**src/rtl/vending_pkg.sv**
```systemverilog
// Shared types, coin codes and pricing helpers
// for the vending credit controller.
package vending_pkg;

  localparam int MONEY_W = 4;

  localparam logic [1:0] COIN_NONE = 2'b00;
  localparam logic [1:0] COIN_1    = 2'b01;
  localparam logic [1:0] COIN_2    = 2'b10;
  localparam logic [1:0] COIN_5    = 2'b11;

  typedef enum logic [2:0] {
    IDLE,
    COLLECT,
    VEND,
    CHANGE,
    COMMIT
  } state_t;

  function automatic logic [MONEY_W-1:0] coin_value(
    input logic [1:0] code
  );
    logic [MONEY_W-1:0] v;
    unique case (code)
      COIN_1:  v = MONEY_W'(1);
      COIN_2:  v = MONEY_W'(2);
      COIN_5:  v = MONEY_W'(5);
      default: v = '0;
    endcase
    return v;
  endfunction

  // prices packed as {p3, p2, p1, p0}
  function automatic logic [MONEY_W-1:0] price_of(
    input logic [1:0]           id,
    input logic [4*MONEY_W-1:0] prices
  );
    return prices[id*MONEY_W +: MONEY_W];
  endfunction

endpackage

```
**src/rtl/change_picker.sv**
```systemverilog
// Picks the largest change coin that fits
// in the remaining credit.
module change_picker
  import vending_pkg::*;
(
  input  logic [MONEY_W-1:0] credit,
  output logic [1:0]         code,
  output logic [MONEY_W-1:0] value
);

  always_comb begin
    code  = COIN_NONE;
    value = '0;
    if (credit >= MONEY_W'(5)) begin
      code  = COIN_5;
      value = MONEY_W'(5);
    end else if (credit >= MONEY_W'(2)) begin
      code  = COIN_2;
      value = MONEY_W'(2);
    end else if (credit != '0) begin
      code  = COIN_1;
      value = MONEY_W'(1);
    end
  end

endmodule

```
**src/rtl/vend_credit_ctrl.sv**
```systemverilog
// Vending transaction controller: coins, credit,
// selection, change and machine money commit.
module vend_credit_ctrl
  import vending_pkg::*;
#(
  parameter int PRICE0       = 3,
  parameter int PRICE1       = 4,
  parameter int PRICE2       = 6,
  parameter int PRICE3       = 9,
  parameter int INIT_MACHINE = 0
) (
  input  logic               clock,
  input  logic               reset,
  input  logic               coin_valid,
  input  logic [1:0]         coin_code,
  input  logic               sel_valid,
  input  logic [1:0]         sel_id,
  input  logic               cancel,
  output logic               coin_reject,
  output logic               sel_denied,
  output logic               vend_valid,
  output logic [1:0]         vend_id,
  output logic               change_valid,
  output logic [1:0]         change_coin,
  output logic               busy,
  output logic               money_mode,
  output logic [MONEY_W-1:0] money_value
);

  localparam logic [4*MONEY_W-1:0] PRICES = {
    MONEY_W'(PRICE3), MONEY_W'(PRICE2),
    MONEY_W'(PRICE1), MONEY_W'(PRICE0)
  };

  state_t             state, st_n;
  logic [MONEY_W-1:0] credit, cr_n;
  logic [MONEY_W-1:0] machine, mc_n;
  logic [1:0]         sel_q;
  logic               rej, den, vnd, chg;
  logic [MONEY_W-1:0] cv, pr, lpr;
  logic [MONEY_W:0]   csum, msum;
  logic               coin_ok, can_buy;
  logic [1:0]         pick_code;
  logic [MONEY_W-1:0] pick_val;

  change_picker u_pick (
    .credit (credit),
    .code   (pick_code),
    .value  (pick_val)
  );

  // one extra bit catches credit/machine overflow
  assign cv      = coin_value(coin_code);
  assign csum    = {1'b0, credit} + {1'b0, cv};
  assign coin_ok = (coin_code != COIN_NONE) && !csum[MONEY_W];
  assign pr      = price_of(sel_id, PRICES);
  assign lpr     = price_of(sel_q, PRICES);
  assign msum    = {1'b0, machine} + {1'b0, pr};
  assign can_buy = (credit >= pr) && !msum[MONEY_W];

  always_comb begin
    st_n = state;
    cr_n = credit;
    mc_n = machine;
    rej  = 1'b0;
    den  = 1'b0;
    vnd  = 1'b0;
    chg  = 1'b0;
    unique case (state)
      IDLE: begin
        if (coin_valid) begin
          if (coin_ok) begin
            cr_n = csum[MONEY_W-1:0];
            st_n = COLLECT;
          end else begin
            rej = 1'b1;
          end
        end
        den = sel_valid;
      end
      COLLECT: begin
        if (cancel) begin
          rej  = coin_valid;
          st_n = (credit == '0) ? COMMIT : CHANGE;
        end else if (sel_valid) begin
          rej = coin_valid;
          if (can_buy) st_n = VEND;
          else den = 1'b1;
        end else if (coin_valid) begin
          if (coin_ok) cr_n = csum[MONEY_W-1:0];
          else rej = 1'b1;
        end
      end
      VEND: begin
        rej  = coin_valid;
        vnd  = 1'b1;
        cr_n = credit - lpr;
        mc_n = machine + lpr;
        st_n = (cr_n != '0) ? CHANGE : COMMIT;
      end
      CHANGE: begin
        rej  = coin_valid;
        chg  = 1'b1;
        cr_n = credit - pick_val;
        st_n = (cr_n == '0) ? COMMIT : CHANGE;
      end
      COMMIT: begin
        rej  = coin_valid;
        st_n = IDLE;
      end
      default: st_n = IDLE;
    endcase
  end

  always_ff @(posedge clock) begin
    if (reset) begin
      state        <= IDLE;
      credit       <= '0;
      machine      <= MONEY_W'(INIT_MACHINE);
      sel_q        <= '0;
      coin_reject  <= 1'b0;
      sel_denied   <= 1'b0;
      vend_valid   <= 1'b0;
      vend_id      <= '0;
      change_valid <= 1'b0;
      change_coin  <= '0;
      busy         <= 1'b0;
      money_mode   <= 1'b1;
      money_value  <= '0;
    end else begin
      state        <= st_n;
      credit       <= cr_n;
      machine      <= mc_n;
      coin_reject  <= rej;
      sel_denied   <= den;
      vend_valid   <= vnd;
      change_valid <= chg;
      busy         <= (state == VEND) ||
                      (state == CHANGE) ||
                      (state == COMMIT);
      money_mode   <= (state != COMMIT);
      money_value  <= (state == COMMIT) ? machine : cr_n;
      if (state == COLLECT && st_n == VEND)
        sel_q <= sel_id;
      if (vnd)
        vend_id <= sel_q;
      if (chg)
        change_coin <= pick_code;
    end
  end

endmodule

```
**config.mk**
```make
export PLATFORM = asap7
export DESIGN_NAME = vend_credit_ctrl
export DESIGN_NICKNAME = d
export VERILOG_FILES = /design/src/rtl/vending_pkg.sv /design/src/rtl/change_picker.sv /design/src/rtl/vend_credit_ctrl.sv
export SDC_FILE = /design/constraint.sdc
export NUM_CORES = 1
export LEC_CHECK = 0
export ABC_AREA = 1
export BUFFER_PORTS_ARGS = -buffer_cell BUFx2_ASAP7_75t_R
export CAP_MARGIN = 20
export CORE_MARGIN = 1
export CORE_UTILIZATION = 60
export CORNER = BC
export CTS_CLUSTER_DIAMETER = 15
export DETAILED_ROUTE_END_ITERATION = 12
export PLACE_DENSITY = 0.82
export SYNTH_ARGS = -nofsm -noshare
export SYNTH_HDL_FRONTEND = slang
export SYNTH_SLANG_ARGS = --single-unit
export TNS_END_PERCENT = 10
```
**constraint.sdc**
```tcl
# times in ps, capacitances in fF
create_clock -name clock -period 560 [get_ports clock]
set_input_delay 112 -clock clock [delete_from_list [all_inputs] [get_ports clock]]
set_output_delay 112 -clock clock [all_outputs]
set_load 5 [all_outputs]
```
== Yosys cells after proc, flatten, opt, wreduce, memory -nomap -nowiden ==
Index checks and enable logic that the tools add are counted.

* Add/sub/neg operators: 5
* Multipliers: 0
* Div/mod/pow operators: 0
* Magnitude comparators: 3
* Equality and inequality tests: 9
* Shift-type cells: 2
* Multiplexer cells: 33
* Bitwise gates (word level): 0
* Reduce and logical (&&, ||, !) cells: 14

{| class="wikitable"
|+ Operators with widths
! cell !! count
|-
| indexed part select 16 x 5 -> 4 bit, first input constant || 2
|-
| two-way mux 4 bit || 7
|-
| two-way mux 3 bit || 8
|-
| case mux 4 bit (4 select lines) || 1
|-
| case mux 3 bit (4 select lines) || 1
|-
| two-way mux 1 bit || 11
|-
| adder 4 x 4 -> 5 bit || 2
|-
| == test 3 x 2 -> 1 bit, second input constant || 3
|-
| case mux 3 bit (3 select lines) || 1
|-
| zero test 4 bit || 2
|-
| nonzero test 4 bit || 2
|-
| subtractor 4 bit || 2
|-
| adder 4 bit || 1
|-
| == test 2 bit, second input constant || 2
|-
| >= comparator 4 x 2 -> 1 bit, second input constant || 1
|-
| >= comparator 4 x 3 -> 1 bit, second input constant || 1
|-
| >= comparator 4 bit || 1
|-
| two-way mux 2 bit || 2
|-
| == test 3 x 1 -> 1 bit, second input constant || 1
|-
| == test 3 bit, second input constant || 1
|-
| logical AND 1 bit || 3
|-
| zero test 3 bit || 1
|-
| != test 3 bit, second input constant || 1
|-
| case mux 1 bit (3 select lines) || 1
|-
| 6 further kinds || 8
|}

* Register bits after elaboration: 27
* Latch bits: 0
* Bits in writable memories: 0
* Bits in read-only memories: 0
* Input port bits: 9
* Output and inout port bits: 14
* Word-level logic and storage cells: 79
* Memories kept: 0

== Longest topological paths before layout ==
Gate-level depths: netlist (run 1).

* Depth in word-level cells: 11
* Gate-level depth with buffers: 15
* Mapped depth without buffers: 15

== Modules after synthesis ==
From an unflattened synthesis (run 1), not the netlist that was laid out.

* Cell total of the unflattened synthesis: 255
* Area, all modules: 29.831 um2

{| class="wikitable"
|+ By module, submodules not included
! module !! instances !! cells an instance !! area each (um2) !! seq. area each (um2)
|-
| vend_credit_ctrl || 1 || 241 || 28.300 || 7.873
|-
| change_picker || 1 || 14 || 1.531 || 0.000
|}

== Worst setup path before layout (run 1) ==
OpenSTA, ideal clock, no wires.

* Kind: register to register
* Start point: register sel_q[0]
* End point: register sel_q[0]
* Setup time: 11.4 ps
* Arrival time: 290.3 ps
* Required time: 548.6 ps
* Path slack: 258.3 ps
* Cell stages (with the launch flop): 16
* Path buffers: 0
* Period minus slack after synthesis: 301.7 ps
* Path through: DFFHQNx1 > XOR2x2 > INVx1 > NAND2x1 > FAx1 > INVx1 > FAx1 > XOR2x1 > XOR2x2 > NAND3x1 > AOI21x1 > INVx1 > NOR2x1 > OAI21x1 > OAI21x1 > AOI21x1

* Word-level cells in the longest chain between the ends: 7

{| class="wikitable"
|+ Ends and longest elaborated chain
! item !! line !! RTL
|-
| start, declared || vend_credit_ctrl.sv:38 || <nowiki>logic [1:0] sel_q;</nowiki>
|-
| start signal, assigned || vend_credit_ctrl.sv:144 || <nowiki>sel_q <= sel_id;</nowiki>
|-
| indexed part select 16 x 5 -> 4 bit || vending_pkg.sv:38 || <nowiki>return prices[id*MONEY_W +: MONEY_W];</nowiki>
|-
| subtractor 4 bit || vend_credit_ctrl.sv:97 || <nowiki>cr_n = credit - lpr;</nowiki>
|-
| nonzero test 4 bit || vend_credit_ctrl.sv:99 || <nowiki>st_n = (cr_n != '0) ? CHANGE : COMMIT;</nowiki>
|-
| two-way mux 3 bit || vend_credit_ctrl.sv:99 ||
|-
| case mux 3 bit (4 select lines) || vend_credit_ctrl.sv:69 || <nowiki>unique case (state)</nowiki>
|-
| == test 3 x 2 -> 1 bit || vend_credit_ctrl.sv:143 || <nowiki>if (state == COLLECT && st_n == VEND)</nowiki>
|-
| logical AND 1 bit || vend_credit_ctrl.sv:143 ||
|}

Every way passes these cells.
A chain may end at the register's enable or synchronous reset.

== Worst setup path in the final report (run 1) ==
Ends and elaborated chain as after synthesis.

==> results of run 1 <==
## per-layer routing
layer | vias up | track usage (%) | wire (um)
M3 | 107 | 17.4 | 255
M5 | 0 | 2.18 | 12
M2 | 1122 | 18.0 | 183
M7 | - | 0 | 0
M4 | 18 | 2.29 | 56
M1 | 836 | - | -
M6 | 0 | 0 | 0
## placed cells by master, fill, tap and decap left out
cell type	n
NAND2x2	2
XOR2x1	2
NOR2x2	2
NAND3x1	4
INVx4	1
AND4x1	3
XOR2x2	4
NOR2x1	24
OAI22x1	1
AND2x4	1
AOI21x1	23
NOR3x1	3
INVx1	48
INVx2	5
AND2x2	6
AO221x1	3
OR4x1	4
OR5x1	1
INVx3	3
FAx1	5
AO21x1	14
BUFx2	26
DFFHQNx1	27
OA211x2	1
AND3x1	10
NAND2x1	20
OAI21x1	16
OA21x2	14
## power by group
| part | internal (W) | switching, W | leakage (nW) | total [W] |
|---|---|---|---|---|
| logic | 0.0000280 | 0.0000453 | 15.3 | 0.0000733 |
| registers | 0.0000806 | 0.00000784 | 4.39 | 0.0000885 |
| clock network | 0.00000964 | 0.0000220 | 0.174 | 0.0000317 |
## stage by stage
stage,area (um2),util [%],hold slack (ps),power (W),std cells
2_1_floorplan,29.7,-,37.0,0.000158,261
6_report,31.8,67.6,43.5,0.000193,323
4_1_cts,31.8,67.6,43.0,0.000194,323
3_5_place_dp,31.5,66.9,42.1,0.000165,319
3_3_place_gp,31.5,66.9,40.0,0.000164,319
5_1_grt,31.8,67.6,45.6,0.000199,323
## kinds of logic (layout without fill, tap and decap cells)
kind of cell,after synthesis,count (layout),synth area share (%)
and+or+nand+nor,80,80,26.7
buffers and inverters,71,83,13.5
AOI/OAI and AO/OA,72,72,26.6
DFF,27,27,26.5
adders and majority gates,5,5,3.43
xor gates and xnor gates,6,6,3.33
## synth_stat cells, types with 4 or more instances
master / instances / area [um2]
NAND3x1: 4 / 0.642
INVx2: 5 / 0.292
AO21x1: 14 / 1.22
NAND2x1: 20 / 1.75
NOR2x1: 24 / 2.10
AND2x2: 6 / 0.525
INVx1: 48 / 2.10
DFFHQNx1: 27 / 7.87
OA21x2: 14 / 1.43
BUFx2: 9 / 0.656
AND3x1: 10 / 0.875
OAI21x1: 16 / 1.87
OR4x1: 4 / 0.408
AOI21x1: 23 / 2.68
XOR2x2: 4 / 0.642
FAx1: 5 / 1.02
## layout make-up
class / instances / area [um2] / share of cell area [%]
inverters: 57 / 2.70 / 8.49
flip-flops and latches: 27 / 7.87 / 24.8
repair buffers: 22 / 1.60 / 5.05
well taps: 50 / 1.46 / 4.59
multi-input cells: 163 / 17.8 / 56.2
clock buffers: 4 / 0.292 / 0.918
## how the worst min path moves through the flow
stage | from | endpoint | slack, ps | depth (start not counted)
2_1_floorplan | machine[2] | machine[2] | 37 | 1
3_3_place_gp | machine[2] | machine[2] | 40 | 1
3_5_place_dp | machine[2] | machine[2] | 42 | 1
4_1_cts | machine[2] | machine[2] | 43 | 1
5_1_grt | machine[2] | machine[2] | 46 | 1
6_report | machine[2] | machine[2] | 44 | 1
## worst max-delay path, cell delays in order, from the launching register on
cell and delay [ps]:
DFFHQNx1 56, XOR2x2 38, INVx1 16, NAND2x1 15, FAx1 17, INVx1 15, FAx1 45, AND2x2 24
NAND3x1 15, AOI21x1 11, INVx1 14, NOR2x1 11, OAI21x1 11, OAI21x1 10, AOI21x1 9
## state kept, by name (all words and copies together), names as in the netlist
name	flops
money_mode	1
vend_id	2
busy	1
sel_q	2
credit	4
state	3
machine	4
coin_reject	1
vend_valid	1
change_valid	1
change_coin	2
sel_denied	1
money_value	4
==> impl_metrics.ini, run 1 <==
[route]
drt_wl_total_um = 507
vias_per_cell = 6.45
antenna_left = 0
firstDrtPassIters = 4
route.vias.total = 2083
wl_per_cell_um = 1.57
drc = 0
initialDrtViolationCount = 10

[power]
vdd_drop_max_mv = 1.53
p_leak_nw = 19.8
p_per_area_nw_per_um2 = 6090

[cts]
cts_buffers = 3
cts_hold_buf = 0
cts_max_level = 1
cts_tree = done
clock-root-buffer = BUFx2
cts_resized = 0
clk_path_buf_depth = 2
worstSkewPairLatency_ps = 38
cts_setup_buffers = 0
cts.sinks = 27
clk_pin_slew_ps = 33

[worst_setup_path]
end_kind = register
crit_start = sel_q[0]
r2r_start = sel_q[0]
cp-start-kind = register
cp_data_arrival_time_ps = 345
r2r-end = sel_q[0]
path_class = reg -> reg
required_ps = 589
worstSetupEndpoint = sel_q[0]
r2r_cells = 14
timing.reg2reg.setup_slack_ps = 245
critical_path.max_fanout = 4

[yosys]
yosysUniqueCellTypes = 30
ys.flop_type = DFFHQNx1
synth_area_um2 = 29.7
yosys_warnings = 1
synth_cells = 261
synthArstFlopShare_pct = 0
yosysSeqAreaShare_pct = 26.5
synth_nets = 275
yosys_register_bits = 27
syn_area_per_cell_um2 = 0.114

[floorplan]
rows = 25
dieArea_um2 = 81.7
die_w_um = 9.04
ios = 23
initial_utilization_pct = 63.3
coreArea_um2 = 47.0
die_y_um = 9.04

[timing]
slew_headroom_pct = 75.5
finalClockSkew_ps = 3.54
final_max_slew_viol_count = 0
finalCriticalPeriod_ps = 315
hold_viol = 0
clock.fmax_mhz = 3170
fin_ws_ps = 245
worst_slew_pin_slew_ps = 78.3
finalSetupTns_ps = 0
period_share_pct = 56.3
finalSetupViolations = 0
rsz0062_at_grt = no

[outcome]
outcome = complete, no violations

[final_layout]
n_fill_cell = 258
finalNetCount = 288
antenna_cells = 0
syn2layout_area_growth_pct = 6.81
drive_above_1_share_pct = 23.8

[grt]
grt_pass1_vias = 1946
grt_max_degree = 17
grt_pass1_wl_um = 851
track_usage_pct = 8.27
grt.overflow.total = 0

[worst_hold_path]
min_path_type = reg -> reg

[place]
hpwl_um = 422
portBuffers = 22
gp_congestion = 0.550
dp_slack_ps = 243

[run]
maxCapViolCount = 0
Power figures use the tool's default switching activity.
==> run 2: changes to the inputs <==
--- a/config.mk
+++ b/config.mk
@@ -5,15 +5,15 @@
 export SDC_FILE = /design/constraint.sdc
 export NUM_CORES = 1
 export LEC_CHECK = 0
-export ABC_AREA = 1
+export ABC_AREA = 0
 export BUFFER_PORTS_ARGS = -buffer_cell BUFx2_ASAP7_75t_R
 export CAP_MARGIN = 20
 export CORE_MARGIN = 1
-export CORE_UTILIZATION = 60
+export CORE_UTILIZATION = 53
 export CORNER = BC
 export CTS_CLUSTER_DIAMETER = 15
 export DETAILED_ROUTE_END_ITERATION = 12
-export PLACE_DENSITY = 0.82
+export PLACE_DENSITY = 0.78
 export SYNTH_ARGS = -nofsm -noshare
 export SYNTH_HDL_FRONTEND = slang
 export SYNTH_SLANG_ARGS = --single-unit
==> constraint.sdc (replaced) <==
# times in ps, capacitances in fF
create_clock -name clock -period 260 [get_ports clock]
set_input_delay 52 -clock clock [delete_from_list [all_inputs] [get_ports clock]]
set_output_delay 52 -clock clock [all_outputs]
set_load 5 [all_outputs]
==> run 2 against run 1 <==
Effect of this change:
- sequential cell count did not move
- synthesized cell count is 11% lower
- clock-buffer cell count unchanged
- largest cell class unchanged
- critical path type unchanged
- clock power rose by 110%
- global-route usage shrank 0.64 points
- largest power group is now combinational logic
- total power up 150%
- sequential share of layout area up 0.93 points
==> impl_metrics.ini, run 2 <==
[outcome]
outcome = complete, no violations

[power]
p_per_area_nw_per_um2 = 15500
vdd_drop_max_mv = 3.07
total_power_w = 0.000476
p_leak_nw = 20.2

[place]
gp_congestion = 0.515
placed_area_um2 = 30.4
dpl.cell_count = 300
portBuffers = 22
hpwl_um = 406

[final_layout]
syn2layout_area_growth_pct = 9.47
drive_above_1_share_pct = 36.1
largestRegisters = credit (4), machine (4), money_value (4)
fin_area_um2 = 30.7
antenna_cells = 0
n_fill_cell = 312
instances_no_fill = 304
finalNetCount = 267
layout_common_cells = INVx1 (31), DFFHQNx1 (26), BUFx2 (26), OR3x1 (18)
final_common_cell = INVx1

[timing]
finalSetupTns_ps = 0
period_share_pct = 95.8
final_max_slew_viol_count = 0
hold_viol = 0
finalCriticalPeriod_ps = 249
rsz0062_at_grt = no
hold_slack_ps = 25.9
worst_slew_pin_slew_ps = 99.4
slew_headroom_pct = 68.9
clock.fmax_mhz = 4010
finalSetupViolations = 0
finalClockSkew_ps = 3.65

[worst_setup_path]
cp-start-kind = register
crit_start = sel_q[0]
r2r-end = state[0]
slowest_stage = DFFHQNx2
cp_top_family = XOR/XNOR gates
r2r_cells = 11
timing.reg2reg.setup_slack_ps = 11
worstSetupEndpoint = state[0]
path_buf_inv = 3
critical_path.max_fanout = 4
path_depth = 11
required_ps = 301
end_kind = register
r2r_start = sel_q[0]
path_class = reg -> reg
path_cells = BUFx3, INVx1, FAx1, INVx1, FAx1, XOR2x2, XNOR2x2, OR3x1, AOI22x1, NAND2x1, OA21x2
critPathMaxStageDelay_ps = 47
cp_data_arrival_time_ps = 290

[grt]
grt.overflow.total = 0
grt_max_degree = 20
grt_pass1_vias = 1860
grt_pass1_wl_um = 847
track_usage_pct = 7.62

[yosys]
synth.most_common_cell = INVx1
synthArstFlopShare_pct = 0
synthAdderAreaFrac_pct = 3.64
yosysUniqueCellTypes = 41
synth_area_um2 = 28.0
syn_area_per_cell_um2 = 0.121
ys.flop_type = DFFHQNx1
synth_cells = 231
yosysSeqAreaShare_pct = 28.1
synth_compound_area_share_pct = 26.6
yosys-top-cells-area = DFFHQNx1 (28%), OR3x1 (5.6%), INVx1 (4.8%)
synth_comb_area_leader = simple AND/OR/NAND/NOR gates
netlist_top_cells_count = INVx1 (31), DFFHQNx1 (27), OR3x1 (18)
yosys.area_share.xor_xnor_pct = 3.49
synth_top_area_cell = DFFHQNx1
netlist.area_leader.share_pct = 28.1
synth_nets = 245
yosys_warnings = 1
synthSimpleGateAreaFrac_pct = 26.9
yosys_register_bits = 27

[floorplan]
coreArea_um2 = 50.8
die_y_um = 9.27
ios = 23
rows = 26
dieArea_um2 = 86.0
die_w_um = 9.27
initial_utilization_pct = 55.2

[route]
drt_wl_total_um = 519
route.m3.wl_um = 256
routed.top_layer = M5
wl_per_cell_um = 1.71
vias_per_cell = 6.73
antenna_left = 0
wl_m2_um = 192
firstDrtPassIters = 4
initialDrtViolationCount = 56
drc = 0
m4_length_um = 57
route.vias.total = 2045

[cts]
cts_hold_buf = 0
cts.sinks = 27
cts_buffers = 3
cts_max_level = 1
clock-root-buffer = BUFx2
cts_tree = done
worstSkewPairLatency_ps = 37
cts_resized = 0
clk_pin_slew_ps = 33
clk_path_buf_depth = 2
cts_setup_buffers = 0

[worst_hold_path]
min_path_type = in -> reg

[run]
maxCapViolCount = 0
run 2: worst min path at each step:
stage / startpoint / end / slack, ps / depth (start not counted)
after floorplan: change_coin[1] / change_coin[1] / 39 / 1
after global placement: change_coin[1] / change_coin[1] / 40 / 1
after detailed placement: change_coin[1] / change_coin[1] / 41 / 1
after CTS: coin_valid / coin_reject / 26 / 2
after global routing: coin_valid / coin_reject / 23 / 2
final: coin_valid / coin_reject / 26 / 2
run 2: cell type report:
cell class / instances / area (um2) / area share (%)
Inverter: 35 / 1.59 / 5.18
Multi-Input combinational cell: 155 / 17.0 / 55.4
Sequential cell: 27 / 7.89 / 25.7
Timing Repair Buffer: 31 / 2.39 / 7.79
Tap cell: 52 / 1.52 / 4.94
Clock buffer: 4 / 0.292 / 0.951
run 2: cell families (layout without fill, tap and decap cells):
group | Yosys count | in the layout
and+or+nand+nor | 82 | 82
AOI/OAI and AO/OA | 62 | 62
xor gates and xnor gates | 6 | 6
buffers and inverters | 49 | 70
adders and majority gates | 5 | 5
DFF | 27 | 27
run 2: metal layers:
metal,vias to the layer above,global-route usage (%)
M5,0,2.02
M6,0,0
M1,812,-
M3,128,15.2
M2,1090,17.6
M4,15,2.03
M7,-,0
run 2: stage by stage:
| step | setup slack [ps] | util [%] |
|---|---|---|
| detailed placement | 7.71 | 59.8 |
| CTS | 11.3 | 60.4 |
| finish | 10.9 | 60.4 |
| global route | 3.03 | 60.4 |
| global placement | 12.2 | 59.8 |
| floorplan | -3.88 | - |
run 2: power by group:
group,total (W),internal (W),switching [W]
Clock,0.0000669,0.0000208,0.0000462
Sequential,0.000198,0.000183,0.0000146
Combinational,0.000211,0.0000944,0.000117
Total,0.000476,0.000298,0.000177
==> run 3: changes to the inputs <==
--- a/config.mk
+++ b/config.mk
@@ -13,6 +13,7 @@
 export CORNER = BC
 export CTS_CLUSTER_DIAMETER = 15
 export DETAILED_ROUTE_END_ITERATION = 12
+export MAX_ROUTING_LAYER = M5
 export PLACE_DENSITY = 0.78
 export SYNTH_ARGS = -nofsm -noshare
 export SYNTH_HDL_FRONTEND = slang
==> run 3 against run 2 <==
Effect of this change:
- cell area is the same
- hold slack gained 0.29 ps
- largest power group unchanged
- non-clock buffer count is the same
- critical path type unchanged
- critical endpoint unchanged
- clock-buffer cell count is the same
- register-to-register slack is essentially flat
- largest cell class unchanged
- sequential cell count is the same
- clock power grew 0.6%
- via count shrank 0.59%
- first-iteration DRC count shrank 54%
- total power is essentially flat
- setup slack gained 0.41 ps
==> impl_metrics.ini, run 3 (synthesized netlist as in run 2, its figures left out) <==
[grt]
grt_pass1_wl_um = 841
grt.overflow.total = 0
track_usage_pct = 9.92
grt_max_degree = 20
grt_pass1_vias = 1828

[cts]
cts_buffers = 3
cts_setup_buffers = 0
cts_tree = done
cts_hold_buf = 0
clk_pin_slew_ps = 34
worstSkewPairLatency_ps = 38
clock-root-buffer = BUFx2
clk_path_buf_depth = 2
cts_max_level = 1
cts.sinks = 27
cts_resized = 0

[worst_setup_path]
slowest_stage = DFFHQNx2
critical_path.max_fanout = 4
cp_top_family = XOR/XNOR gates
end_kind = register
required_ps = 301
cp_data_arrival_time_ps = 290
path_buf_inv = 3
path_cells = BUFx3, INVx1, FAx1, INVx1, FAx1, XOR2x2, XNOR2x2, OR3x1, AOI22x1, NAND2x1, OA21x2
critPathMaxStageDelay_ps = 47
cp-start-kind = register
path_class = reg -> reg

[floorplan]
rows = 26
initial_utilization_pct = 55.2
die_y_um = 9.27
dieArea_um2 = 86.0
ios = 23
die_w_um = 9.27
coreArea_um2 = 50.8

[final_layout]
layout_common_cells = INVx1 (31), DFFHQNx1 (26), BUFx2 (26), OR3x1 (18)
largestRegisters = credit (4), machine (4), money_value (4)
drive_above_1_share_pct = 36.1
finalNetCount = 267
syn2layout_area_growth_pct = 9.47
final_common_cell = INVx1
antenna_cells = 0

[timing]
slew_headroom_pct = 70.7
clock.fmax_mhz = 4020
finalCriticalPeriod_ps = 249
worst_slew_pin_slew_ps = 93.7
finalSetupTns_ps = 0
final_max_slew_viol_count = 0
finalClockSkew_ps = 3.84
hold_viol = 0
rsz0062_at_grt = no
finalSetupViolations = 0
period_share_pct = 95.7

[route]
drc = 0
vias_per_cell = 6.69
wl_per_cell_um = 1.69
firstDrtPassIters = 3
drt_wl_total_um = 514
antenna_left = 0
initialDrtViolationCount = 26
route.vias.total = 2033

[outcome]
outcome = complete, no violations

[power]
p_per_area_nw_per_um2 = 15500
total_power_w = 0.000476
p_leak_nw = 20.2
vdd_drop_max_mv = 3.12

[place]
hpwl_um = 409
portBuffers = 22
gp_congestion = 0.585

[run]
maxCapViolCount = 0

[worst_hold_path]
min_path_type = in -> reg
[run 3: cell counts in the layout (fill, tap and decap cells not counted)]
Identical to the previous run, type by type.
[run 3: final timing paths]
check | cells after the start | startpoint | slack [ps] | endpoint
max | 11 | sel_q[0] | 11 | state[0]
min | 2 | coin_valid | 26 | coin_reject
max reg2reg | 11 | sel_q[0] | 11 | state[0]
min reg2reg | 1 | change_coin[1] | 42 | change_coin[1]
[run 3: routing by layer]
layer	up-vias	wire, um	GRT usage [%]
M6	0	0	-
M4	15	52	1.56
M2	1067	195	17.9
M1	813	-	-
M7	-	0	-
M5	0	12	1.92
M3	138	253	15.4
[run 3: stage by stage]
stage | worst slack [ps] | hold WS (ps) | std cells | instance area, um2 | util [%]
after floorplan | -3.88 | 39.0 | 231 | 28.0 | -
final | 11.3 | 26.2 | 304 | 30.7 | 60.4
after CTS | 11.6 | 25.8 | 304 | 30.7 | 60.4
after detailed placement | 8.29 | 40.6 | 300 | 30.4 | 59.8
after global routing | 4.61 | 24.3 | 304 | 30.7 | 60.4
after global placement | 12.2 | 40.4 | 300 | 30.4 | 59.8
[run 3: final cells by class]
class | count | area [um2]
fillers | 293 | 20.1
multi-input cells | 155 | 17.0
flip-flops and latches | 27 | 7.89
repair buffers | 31 | 2.39
inverters | 35 | 1.59
well taps | 52 | 1.52
clock buffers | 4 | 0.292
[run 3: report_power, final]
part           leakage, nW  switching, W  internal (W)   total, W
sequential            4.43     0.0000146      0.000183   0.000198
clock                0.174     0.0000465     0.0000208  0.0000673
combinational         15.6      0.000116     0.0000944   0.000210
total                 20.2      0.000177      0.000298   0.000476
